--- config.mk ---
export PLATFORM = ihp-sg13g2
export DESIGN_NAME = multiply_sequencer
export DESIGN_NICKNAME = d
export VERILOG_FILES = /design/src/rtl/multiply_sequencer.sv
export SDC_FILE = /design/constraint.sdc
export NUM_CORES = 1
export LEC_CHECK = 0
export BUFFER_PORTS_ARGS = -buffer_cell sg13g2_buf_4
export CELL_PAD_IN_SITES_DETAIL_PLACEMENT = 0
export CELL_PAD_IN_SITES_GLOBAL_PLACEMENT = 1
export CORE_ASPECT_RATIO = 0.7
export CORE_MARGIN = 18
export CORE_UTILIZATION = 45
export DETAILED_ROUTE_END_ITERATION = 10
export PLACE_DENSITY = 0.78
export RECOVER_POWER = 50
export SLEW_MARGIN = 0
export SYNTH_ARGS = -nofsm -noshare
export SYNTH_HDL_FRONTEND = slang
export SYNTH_SLANG_ARGS = --single-unit
--- constraint.sdc ---
create_clock -name clk -period 6.8 [get_ports clk]
set_input_delay 1.36 -clock clk [delete_from_list [all_inputs] [get_ports clk]]
set_output_delay 1.36 -clock clk [all_outputs]
set_load 0.05 [all_outputs]
--- src/rtl/multiply_sequencer.sv ---
// Multi-cycle RV32M multiplier: four 16x16 partial products accumulated into a
// 64-bit register over four cycles, then sign-corrected and written to answer.
module multiply_sequencer #(
    parameter int XLEN       = 32,
    parameter bit EARLY_ZERO = 1'b0
) (
    input  logic            clk,
    input  logic            rst,
    input  logic            start,
    input  logic [1:0]      funct,
    input  logic [XLEN-1:0] operator_1,
    input  logic [XLEN-1:0] operator_2,
    output logic            busy,
    output logic            done,
    output logic [XLEN-1:0] answer
);

    typedef enum logic [1:0] {
        S_IDLE = 2'd0,
        S_MUL  = 2'd1,
        S_FIX  = 2'd2,
        S_DONE = 2'd3
    } state_t;

    state_t      r_state;
    logic [1:0]  r_step;
    logic [63:0] r_acc;
    logic [31:0] r_mag_a;
    logic [31:0] r_mag_b;
    logic        r_neg;
    logic        r_hi_sel;
    logic        r_busy;
    logic        r_done;
    logic [31:0] r_answer;

    logic        w_sign_a;
    logic        w_sign_b;
    logic [31:0] w_mag_a;
    logic [31:0] w_mag_b;
    logic        w_zero;
    logic [15:0] w_a_half;
    logic [15:0] w_b_half;
    logic [31:0] w_pp;
    logic [63:0] w_pp_shifted;
    logic [63:0] w_res;

    // Operand magnitudes from the live inputs; only used on the accepting edge.
    always_comb begin
        w_sign_a = operator_1[31] & ((funct == 2'b01) | (funct == 2'b10));
        w_sign_b = operator_2[31] & (funct == 2'b01);
        w_mag_a  = w_sign_a ? (32'd0 - operator_1) : operator_1;
        w_mag_b  = w_sign_b ? (32'd0 - operator_2) : operator_2;
        w_zero   = (w_mag_a == 32'd0) | (w_mag_b == 32'd0);
    end

    // One 16x16 product per step; step bit 0 picks A's half, bit 1 picks B's.
    always_comb begin
        w_a_half = r_step[0] ? r_mag_a[31:16] : r_mag_a[15:0];
        w_b_half = r_step[1] ? r_mag_b[31:16] : r_mag_b[15:0];
        w_pp     = w_a_half * w_b_half;
        case (r_step)
            2'd0:    w_pp_shifted = {32'd0, w_pp};
            2'd1:    w_pp_shifted = {16'd0, w_pp, 16'd0};
            2'd2:    w_pp_shifted = {16'd0, w_pp, 16'd0};
            2'd3:    w_pp_shifted = {w_pp, 32'd0};
            default: w_pp_shifted = 64'd0;
        endcase
        w_res = r_neg ? (64'd0 - r_acc) : r_acc;
    end

    // Sequencer FSM with registered busy/done/answer.
    always_ff @(posedge clk or posedge rst) begin
        if (rst) begin
            r_state  <= S_IDLE;
            r_step   <= 2'd0;
            r_acc    <= 64'd0;
            r_mag_a  <= 32'd0;
            r_mag_b  <= 32'd0;
            r_neg    <= 1'b0;
            r_hi_sel <= 1'b0;
            r_busy   <= 1'b0;
            r_done   <= 1'b0;
            r_answer <= 32'd0;
        end else begin
            case (r_state)
                S_IDLE: begin
                    r_done <= 1'b0;
                    if (start) begin
                        r_mag_a  <= w_mag_a;
                        r_mag_b  <= w_mag_b;
                        r_neg    <= w_sign_a ^ w_sign_b;
                        r_hi_sel <= (funct != 2'b00);
                        r_acc    <= 64'd0;
                        r_step   <= 2'd0;
                        r_busy   <= 1'b1;
                        r_state  <= (EARLY_ZERO && w_zero) ? S_FIX : S_MUL;
                    end else begin
                        r_state <= S_IDLE;
                    end
                end
                S_MUL: begin
                    r_acc <= r_acc + w_pp_shifted;
                    if (r_step == 2'd3) begin
                        r_state <= S_FIX;
                    end else begin
                        r_step <= r_step + 2'd1;
                    end
                end
                S_FIX: begin
                    r_answer <= r_hi_sel ? w_res[63:32] : w_res[31:0];
                    r_done   <= 1'b1;
                    r_busy   <= 1'b0;
                    r_state  <= S_DONE;
                end
                S_DONE: begin
                    r_done  <= 1'b0;
                    r_state <= S_IDLE;
                end
                default: begin
                    r_busy  <= 1'b0;
                    r_done  <= 1'b0;
                    r_state <= S_IDLE;
                end
            endcase
        end
    end

    assign busy   = r_busy;
    assign done   = r_done;
    assign answer = r_answer;

endmodule
After elaboration in Yosys (flattened, before gate mapping)
Index checks and enable logic that the tools add are counted.

Memory bits (writable): 0. Logic and storage cells: 61. Latch bits: 0. Bits in read-only memories: 0. Flip-flop bits (word level): 168. Memories kept: 0.

Divide/modulo/power cells: 0. Multiply operators: 1. Bitwise operators: 4. $lt $le $gt $ge: 0. Muxes and demuxes: 18. Reduce and logical (&&, ||, !) cells: 12. Eq/ne operators: 11. Shift-type cells: 0. $add $sub $neg: 5.

Operators with widths (count): 64-bit case mux with 3 select lines (1); 64-bit two-way mux (2); 64-bit case mux with 2 select lines (1); 32-bit two-way mux (3); 64-bit adder (1); 1-bit by 32-bit subtractor with 32-bit output, first input constant (2); 1-bit by 64-bit subtractor with 64-bit output, first input constant (1); 16-bit by 16-bit multiplier with 32-bit output (1); 16-bit two-way mux (2); 2-bit == test, second input constant (5); 2-bit case mux with 4 select lines (1); 2-bit nonzero test (4); 2-bit by 1-bit == test with 1-bit output, second input constant (3); 2-bit two-way mux (3); 2-bit != test, second input constant (3); 2-bit AND reduction (3); 2-bit logical NOT (2); 1-bit case mux with 2 select lines (2); 2-bit case mux with 2 select lines (1); 2-bit OR reduction (2); 3-bit AND reduction (1); 2-bit by 1-bit adder with 2-bit output, second input constant (1); 1-bit bitwise AND (2); 1-bit two-way mux (2); 2 further kinds (2).

Longest topological paths before layout
Gate-level depths: netlist of the first run.

Word-level depth: 5. Mapped depth: 63.

Worst setup path before layout of the first run
OpenSTA, ideal clock, no wires.

Path type: register to register. Start point: register r_step[0]. End point: register r_acc[62]. Stages on the path, launching flop included: 60. Library setup time: 0.119 ns. Buffers on the path: 12. Data arrival time: 6.864 ns. Path slack: -0.183 ns. Cell sequence: dfrbpq_1 -> buf_16 -> mux2_1 -> buf_4 -> buf_8 -> nand2_1 -> xor2_1 -> a221oi_1 -> xor2_1 -> nor2b_1 -> buf_2 -> xor2_1 -> nand3b_1 -> buf_4 -> a21oi_1 -> nor3_1 -> a21oi_2 -> a221oi_1 -> (+24 left out) -> a21oi_2 -> o21ai_1 -> a21o_1 -> a21o_1 -> a21oi_2 -> o21ai_1 -> a22oi_1 -> o21ai_1 -> a21o_1 -> a21o_2 -> buf_8 -> a21oi_1 -> a21o_1 -> a221oi_1 -> a21oi_2 -> xor2_1 -> mux2_1 -> a21o_1.

Cells in the longest elaborated chain, start to end: 5. Elaborated cells between the ends (all ways): 10. Classes of those cells: 1 x add/sub; 1 x mul; 3 x eq/ne; 3 x mux; 2 x reduce/logical.

RTL lines: start, declared (line 26) `logic [1:0] r_step;`; start signal, assigned (line 106) `r_step <= r_step + 2'd1;`; 16-bit two-way mux (tied with other cells) (line 58) `w_a_half = r_step[0] ? r_mag_a[31:16] : r_mag_a[15:0];`; 16-bit by 16-bit multiplier with 32-bit output / 2-bit OR reduction (equally long branches); 64-bit case mux with 3 select lines (*) (line 61) `case (r_step)`; 64-bit adder (*) (line 102) `r_acc <= r_acc + w_pp_shifted;`; 64-bit case mux with 2 select lines (*) (line 85) `case (r_state)`; end signal, assigned (line 102); end, declared (line 27) `logic [63:0] r_acc;`.

Mark *: on every way between the ends. The rest lies on a longest branch, timed or not. A chain may end at the register's enable or synchronous reset.

Final worst setup path of the first run
Ends and elaborated chain as after synthesis.

==> metrics.yaml, run 1 <==
logic_synthesis:
  yosys-top-cells-area: "dfrbpq_1, xnor2_1, nand2_1, o21ai_1, a21oi_1"
  synth_top_area_cell: "dfrbpq_1"
  synth_commonest_cells: "nand2_1, o21ai_1, xnor2_1, a21oi_1, buf_1"
  synthCells: 4507
  synth_area_sq_um: 51800
  yosys_most_used_dff: "dfrbpq_1"
  synth_top_area_share_pct: 15.9
  ys_seq_area_share_pct: 15.9
  syn_nets: 4576
  yosys_register_bits: 168
  ys_types: 41
  synth_warnings: 1
  synth.most_common_cell: "nand2_1"
  avgSynthCellArea_sq_um: 11.5
grt:
  grt_pass1_wl_um: 222000
  grt_use_total_pct: 12.9
  first_global_vias: 34900
  grt_overflow: 0
  grt_antenna_before_repair: 0
  grt_max_degree: 17
sta:
  hold-worst-slack_ns: 0.281
  period_needed_ns: 8.02
  clock.fmax_mhz: 125
  fanout_violations: 1
  tightestPinTransition_ns: 0.421
  setup_viol_count_final: 22
  fin_ws_ns: -1.22
  maxSlewViolCount: 0
  rsz0062_at_grt: "yes"
  hold_violations: 0
  relSlewSlack_pct: 83.2
  fin_skew_ns: 0.0289
  timing.final.crit_share_pct: 118
place:
  place_inst: 5697
  placed_cell_area_sq_um: 61400
  port_buffers: 102
  gp_congestion: 0.541
  hpwlAfterDp_um: 117000
  place_ws_ns: -0.821
layout:
  finalInstanceArea_sq_um: 67300
  antenna_cells: 0
  syn2layout_area_growth_pct: 29.9
  drive_gt1_share_pct: 10.2
  final_cells: 6115
  fin_nets: 6178
worst_setup_path:
  path_max_fanout: 6
  cp_slowest_cell: "a221oi_1"
  crit_path_max_incr_delay_ns: 0.26
  crit_arrival_ns: 8.23
  crit_type: "reg2reg"
  cpMostUsedCell: "buf_1"
  cp-start-kind: "register"
  endpoint_kind: "register"
  crit_required_ns: 7.01
floorplanning:
  die-area_sq_um: 141000
  die_x_um: 442
  die_y_um: 320
  num_rows: 74
  coreArea_sq_um: 113000
  tap_cells: 0
  start_util_pct: 45.7
  num_io_pins: 103
routing:
  wl_metal3_um: 71700
  wl_metal2_um: 64800
  avgViaCountPerCell: 5.86
  wl_per_cell_um: 23.7
  wl_metal4_um: 6860
  drc: 0
  drtAntennaViolNets: 0
  firstDrtPassIters: 5
  drt_iter0_markers: 2232
  vias: 35800
  wirelength_um: 145000
min_path:
  hold_class: "reg2reg"
clock_network:
  clk_latency_ns: 0.33
  htree_levels: 5
  numCtsBuffers: 49
  clockBufferDepth: 3
  clockRootBuffer: "buf_16"
  cts_tree: "built"
  clock_sink_count: 168
  ctsHoldBuffers: 0
  clk_pin_slew_ns: 0.02
flow_run:
  maxCapViolations: 0
outcome:
  violations: "max-fanout violations, negative setup slack"
  status: "finished with violations"
==> cells by family after synthesis <==
| kind of cell | count (synthesis) | share of synthesized area [%] |
|---|---|---|
| compound gates | 1140 | 22.1 |
| xor+xnor | 630 | 17.7 |
| buf+inv | 652 | 11.5 |
| flops | 168 | 15.9 |
| mux | 75 | 2.67 |
| simple gates | 1842 | 30.2 |
==> repair_timing <==
action | in CTS | in global routing
setup endpoints to repair | 10 | 27
setup buffers | 217 | 185
resized for setup | 46 | 164
pin swaps | 82 | 222
==> per-layer routing <==
| layer | up-vias | share of wire, % | GRT usage [%] |
|---|---|---|---|
| Metal1 | 18400 | - | - |
| Metal2 | 16100 | 45 | 27.4 |
| Metal3 | 1223 | 49 | 23.8 |
| Metal4 | 63 | 4.7 | 0.277 |
| Metal5 | - | 1.2 | 0.408 |
==> area by class of cell <==
| class | count | area (sq um) |
|---|---|---|
| inverters | 121 | 666 |
| multi-input cells | 3687 | 38200 |
| clock inverters | 8 | 43.5 |
| clock buffers | 49 | 2220 |
| flip-flops and latches | 168 | 8230 |
| fillers | 6586 | 46000 |
| repair buffers | 2082 | 17900 |
==> worst paths after layout <==
kind,startpoint,end,slack (ns),depth (start not counted)
min,answer[28]$_DFFE_PP0P_,answer[28]$_DFFE_PP0P_,0.28,2
min in group asynchronous,rst,answer[4]$_DFFE_PP0P_,1.53,2
min reg2reg,answer[28]$_DFFE_PP0P_,answer[28]$_DFFE_PP0P_,0.28,2
max reg2reg,r_step[0]$_DFFE_PP0P_,r_acc[62]$_DFFE_PP0P_,-1.22,66
max,r_step[0]$_DFFE_PP0P_,r_acc[62]$_DFFE_PP0P_,-1.22,66
max in group asynchronous,rst,r_acc[13]$_DFFE_PP0P_,3.99,7
==> registers in the layout (all words and copies together), names as in the netlist, 2 cells and up <==
name     count
r_state      2
r_step       2
r_mag_a     32
r_mag_b     32
answer      32
r_acc       64
==> cells in the final DEF, fill, tap and decap left out, types with 125 or more instances in the layout <==
| master | n |
|---|---|
| buf_1 | 1684 |
| nand2_1 | 642 |
| o21ai_1 | 471 |
| xnor2_1 | 442 |
| nor2_1 | 326 |
| a21oi_1 | 319 |
| xor2_1 | 188 |
| buf_2 | 176 |
| dfrbpq_1 | 166 |
| a21o_1 | 135 |
| buf_4 | 134 |
| inv_1 | 125 |
==> critical path, delay by kind of cell (launching register included) <==
kind,cells,cell delay (ns)
simple gates,8,1.02
buf+inv,20,1.98
flops,1,0.20
xor+xnor,4,0.50
compound gates,32,3.84
mux,2,0.39
==> per-stage QoR <==
step	util [%]	setup TNS, ns
floorplan	-	-0.0727
global placement	54.2	-2.99
detailed placement	54.2	-5.04
CTS	57.7	-6.91
global route	59.4	-26.51
finish	59.4	-18.25
Power of run 1 is not shown: default switching activity piles up to over one toggle a cycle in this logic, so the estimate is an artifact.
==> run 2, diff against run 1 <==
Settings changed: CORE_UTILIZATION 45 to 30, PLACE_DENSITY 0.78 to 0.54.
==> run 2 against run 1 <==
The flow still finishes with violations (max-fanout violations, negative setup slack). Count of clock-buffer cells in the layout is the same. Routed wire length grew 4.8%. First-iteration DRC count shrank 33%. Setup slack gained 0.29 ns. Critical path depth grew 6. Non-clock buffer count shrank 74. Utilization shrank 21 points.
==> metrics.yaml, run 2 (synthesis results as in run 1) <==
outcome:
  status: "finished with violations"
  violations: "max-fanout violations, negative setup slack"
place:
  placed_cell_area_sq_um: 61800  # +0.58%
  port_buffers: 102  # unchanged
  gp_congestion: 0.500  # -7.7%
  hpwlAfterDp_um: 130000  # +11%
grt:
  grt_max_degree: 17  # unchanged
  grt_use_total_pct: 9.49  # -3.4 points
  first_global_vias: 35100  # +0.61%
  grt_pass1_wl_um: 231000  # +4.5%
  grt_antenna_before_repair: 1  # +1
  grt_overflow: 0  # unchanged
clock_network:
  clk_pin_slew_ns: 0.02  # about the same
  clockBufferDepth: 3  # unchanged
  clockRootBuffer: "buf_16"
  clock_sink_count: 168  # unchanged
  htree_levels: 5  # unchanged
  cts_tree: "built"
  numCtsBuffers: 49  # unchanged
  ctsHoldBuffers: 0  # unchanged
  clk_latency_ns: 0.34  # about the same
layout:
  finalInstanceArea_sq_um: 66400  # -1.4%
  final_common_cell: "buf_1"
  largest-register: "r_acc"
  final_util_pct: 38.9  # -21 points
  largest_reg_flops: 64  # unchanged
  fin_nets: 6104  # -1.2%
  drive_gt1_share_pct: 9.10  # -1.1 points
  layout_common_cells: "buf_1, nand2_1, o21ai_1"
  syn2layout_area_growth_pct: 28.1
  nFillCells: 11500  # +75%
  antenna_cells: 0  # unchanged
floorplanning:
  die_y_um: 384  # +20%
  tap_cells: 0  # unchanged
  num_io_pins: 103  # unchanged
  num_rows: 91  # +23%
  die_x_um: 533  # +21%
  coreArea_sq_um: 171000  # +51%
  start_util_pct: 30.3  # -15 points
  die-area_sq_um: 204000  # +45%
worst_setup_path:
  crit_type: "reg2reg"
  crit_buf_inv: 33  # +65%
  crit_arrival_ns: 7.92  # -0.31 ns
  cp_slowest_cell: "and4_2"
  crit_required_ns: 6.98  # -0.03 ns
  cp-start-kind: "register"
  cp_top_family: "buffers and inverters"
  r2r_slack_ns: -0.94  # +0.29 ns
  cpMostUsedCell: "buf_1"
  endpoint_kind: "register"
  path_max_fanout: 8  # +2
  crit_path_max_incr_delay_ns: 0.25  # about the same
sta:
  rsz0062_at_grt: "yes"
  fin_skew_ns: 0.0403  # +0.0114 ns
  timing.final.crit_share_pct: 114  # -4.2 points
  hold_violations: 0  # unchanged
  clock.fmax_mhz: 129  # +3.7%
  setup_viol_count_final: 16  # -27%
  fanout_violations: 1  # unchanged
  period_needed_ns: 7.74  # -0.285 ns
  tightestPinTransition_ns: 0.510  # +0.0887 ns
  maxSlewViolCount: 0  # unchanged
  fin_ws_ns: -0.937  # +0.285 ns
  relSlewSlack_pct: 79.7  # -3.5 points
  hold-worst-slack_ns: 0.278  # -0.00315 ns
routing:
  wl_per_cell_um: 25.2  # +6.0%
  wirelength_um: 152000  # +4.8%
  drc: 0  # unchanged
  avgViaCountPerCell: 5.62  # -4.0%
  drtAntennaViolNets: 0  # unchanged
  vias: 34000  # -5.1%
  firstDrtPassIters: 5  # unchanged
  drt_iter0_markers: 1491  # -33%
min_path:
  hold_class: "reg2reg"
flow_run:
  maxCapViolations: 0  # unchanged
[run 2: cell count changes in the layout (fill, tap and decap cells not counted), moves of 4 or more]
cell and delta:
buf_1 -31, buf_4 -31, a21oi_1 +11, a21oi_2 -11, buf_2 -8, nand2_1 +8
nand2_2 -8, nor2_1 +5, nor2_2 -5, buf_8 -4
[run 2: layer usage]
layer | track usage [%] | vias to the layer above | wire [um]
Metal1 | - | 18200 | -
Metal2 | 18.8 | 15200 | 67500
Metal3 | 18.7 | 494 | 80200
Metal4 | 0.0721 | 25 | 2870
Metal5 | 0.299 | - | 1430
[run 2: area by class of cell]
type | count | area [sq um] | area share, %
Inverter | 121 | 666 | 1.00
Clock inverter | 8 | 43.5 | 0.0656
Clock buffer | 49 | 2220 | 3.35
Sequential cell | 168 | 8230 | 12.4
Timing Repair Buffer | 2008 | 17100 | 25.7
Multi-Input combinational cell | 3687 | 38100 | 57.4
[run 2: per-stage QoR]
stage / instances / setup slack [ns] / TNS [ns]
4_1_cts: 5958 / -0.914 / -9.70
3_5_place_dp: 5759 / -1.16 / -8.37
5_1_grt: 6041 / -1.71 / -27.50
2_1_floorplan: 4507 / -0.0727 / -0.0727
3_3_place_gp: 5759 / -1.06 / -6.81
6_report: 6041 / -0.937 / -11.70
[run 2: repair_timing]
action | 4_1_cts | 5_1_grt
hold endpoints to repair | 0 | 0
setup buffers | 144 | 86
pin swaps | 97 | 184
gates resized for setup | 82 | 94
endpoints found under the setup margin | 16 | 35
[run 2: worst paths after layout]
check,startpoint,end,cells after the start
min reg2reg,answer[29]$_DFFE_PP0P_,answer[29]$_DFFE_PP0P_,2
max reg2reg,r_step[0]$_DFFE_PP0P_,r_acc[43]$_DFFE_PP0P_,72
max in group asynchronous,rst,answer[19]$_DFFE_PP0P_,7
max,r_step[0]$_DFFE_PP0P_,r_acc[43]$_DFFE_PP0P_,72
min,answer[29]$_DFFE_PP0P_,answer[29]$_DFFE_PP0P_,2
min in group asynchronous,rst,r_state[0]$_DFFE_PP0P_,3
[run 2: worst register-to-register path: cells and delay by family, from the launching register on]
family,cells,stage delay (ns)
buffers and inverters,33,2.58
AO/OA/AOI/OAI,20,2.47
AND/OR/NAND/NOR,13,1.34
XOR/XNOR,4,0.60
multiplexers,2,0.38
flip-flops,1,0.19
Power of run 2 is left out for the same reason.
==> run 3, diff against run 2 <==
==> constraint.sdc (replaced) <==
create_clock -name clk -period 6.8 [get_ports clk]
set_input_delay 1.7 -clock clk [delete_from_list [all_inputs] [get_ports clk]]
set_output_delay 1.7 -clock clk [all_outputs]
set_load 0.05 [all_outputs]
==> run 3 against run 2 <==
The flow still finishes with violations (max-fanout violations, negative setup slack). First-iteration DRC count decreased by 3.8%. Register-to-register slack got worse by 0.06 ns. Clock skew increased by 0.0080 ns. Critical path type unchanged.
==> metrics.yaml, run 3 (synthesis results as in run 1) <==
outcome:
  status: "finished with violations"
  violations: "max-fanout violations, negative setup slack"
grt:
  grt_pass1_wl_um: 230000  # -0.58%
  grt_overflow: 0  # unchanged
  grt_max_degree: 17  # unchanged
  first_global_vias: 34500  # -1.7%
  grt.busiest_layer: "Metal3"
  grt_use_total_pct: 9.46  # -0.027 points
  metal3_usage_pct: 18.8  # +0.14 points
  grt_antenna_before_repair: 0  # -1
  use_metal4_pct: 0.0701  # -0.0020 points
  grt_util_metal2_pct: 18.6  # -0.15 points
layout:
  layout_common_cells: "buf_1, nand2_1, o21ai_1"
  finalInstanceArea_sq_um: 65900  # -0.69%
  fin_nets: 6032  # -1.2%
  antenna_cells: 0  # unchanged
  final_common_cell: "buf_1"
  drive_gt1_share_pct: 9.72  # +0.61 points
  largest-register: "r_acc"
  syn2layout_area_growth_pct: 27.2
  largest_reg_flops: 64  # unchanged
flow_run:
  maxCapViolations: 0  # unchanged
sta:
  tightestPinTransition_ns: 0.472  # -0.0375 ns
  fin_ws_ns: -0.993  # -0.0560 ns
  relSlewSlack_pct: 81.2  # +1.5 points
  hold-worst-slack_ns: 0.278  # +0.000154 ns
  maxSlewViolCount: 0  # unchanged
  clock.fmax_mhz: 128  # -0.72%
  period_needed_ns: 7.79  # +0.0560 ns
  hold_violations: 0  # unchanged
  final.setup.tns_ns: -6.32  # +5.38 ns
  setup_viol_count_final: 13  # -3
  fin_skew_ns: 0.0483  # +0.00798 ns
  timing.final.crit_share_pct: 115  # +0.82 points
  rsz0062_at_grt: "yes"
  fanout_violations: 1  # unchanged
floorplanning:
  num_io_pins: 103  # unchanged
  coreArea_sq_um: 171000  # unchanged
  num_rows: 91  # unchanged
  start_util_pct: 30.3  # unchanged
  die_y_um: 384  # unchanged
  tap_cells: 0  # unchanged
  die_x_um: 533  # unchanged
  die-area_sq_um: 204000  # unchanged
worst_setup_path:
  crit_path_max_incr_delay_ns: 0.25  # about the same
  cp-start-kind: "register"
  crit_type: "reg2reg"
  startpoint: "r_step[0]$_DFFE_PP0P_"
  cp_slowest_cell: "and4_2"
  cpMostUsedCell: "o21ai_1"
  crit_required_ns: 7.00  # +0.02 ns
  r2r-start: "r_step[0]$_DFFE_PP0P_"
  endpoint_kind: "register"
  path_max_fanout: 8  # unchanged
  crit_arrival_ns: 7.99  # +0.07 ns
routing:
  wl_per_cell_um: 25.5  # +1.3%
  vias: 33700  # -0.80%
  avgViaCountPerCell: 5.65  # +0.40%
  drc: 0  # unchanged
  drtAntennaViolNets: 0  # unchanged
  firstDrtPassIters: 5  # unchanged
  wirelength_um: 152000  # about the same
  drt_iter0_markers: 1435  # -3.8%
clock_network:
  clockBufferDepth: 3  # unchanged
  clk_pin_slew_ns: 0.02  # about the same
  numCtsBuffers: 49  # unchanged
  clk_latency_ns: 0.36  # +0.02 ns
  htree_levels: 5  # unchanged
  clockRootBuffer: "buf_16"
  cts_tree: "built"
  clock_sink_count: 168  # unchanged
place:
  port_buffers: 102  # unchanged
  place_ws_ns: -1.10  # +0.0625 ns
  gp_congestion: 0.501  # +0.28%
  hpwlAfterDp_um: 130000  # +0.59%
  placed_cell_area_sq_um: 61600  # -0.19%
min_path:
  hold_class: "reg2reg"
  hp-start: "answer[26]$_DFFE_PP0P_"
## run 3: worst max-delay path: cells and delay by family, from the launching register on
kind	cells	cell delay, ns
xor gates and xnor gates	4	0.57
AOI/OAI and AO/OA	31	4.17
buffers and inverters	7	0.78
DFF	1	0.19
muxes	3	0.57
and+or+nand+nor	9	1.31
## run 3: path summary, 6_finish.rpt
check | slack (ns) | cells past startpoint | end
max in group asynchronous | 3.72 | 7 | r_mag_b[14]$_DFFE_PP0P_
worst min register to register | 0.28 | 2 | answer[26]$_DFFE_PP0P_
min in group asynchronous | 1.81 | 2 | answer[4]$_DFFE_PP0P_
worst max register to register | -0.99 | 54 | r_acc[62]$_DFFE_PP0P_
worst max-delay path | -0.99 | 54 | r_acc[62]$_DFFE_PP0P_
worst min-delay path | 0.28 | 2 | answer[26]$_DFFE_PP0P_
## run 3: final cells by class
| cell class | instances | area, sq um |
|---|---|---|
| clock buffers | 49 | 2220 |
| fillers | 11600 | 105000 |
| multi-input cells | 3687 | 38100 |
| inverters | 121 | 666 |
| flip-flops and latches | 168 | 8230 |
| clock inverters | 8 | 43.5 |
| repair buffers | 1936 | 16600 |
## run 3: through the flow
| stage | utilization, % | std cells |
|---|---|---|
| 2_1_floorplan | - | 4507 |
| 3_3_place_gp | 36.1 | 5750 |
| 3_5_place_dp | 36.1 | 5750 |
| 4_1_cts | 37.7 | 5852 |
| 5_1_grt | 38.6 | 5969 |
| 6_report | 38.6 | 5969 |
## run 3: layer usage
metal | part of all wire (%) | wire length [um]
Metal4 | 1.5 | 2250
Metal3 | 53 | 81000
Metal2 | 45 | 67900
Metal5 | 0.56 | 855
## run 3: what timing repair did
action	4_1_cts	5_1_grt
hold buffers	0	0
endpoints found under the setup margin	15	33
setup buffers	45	120
hold endpoints to repair	0	0
pin swaps	48	219
cloned	0	0
gates resized for setup	38	155
Power of run 3 is left out for the same reason.
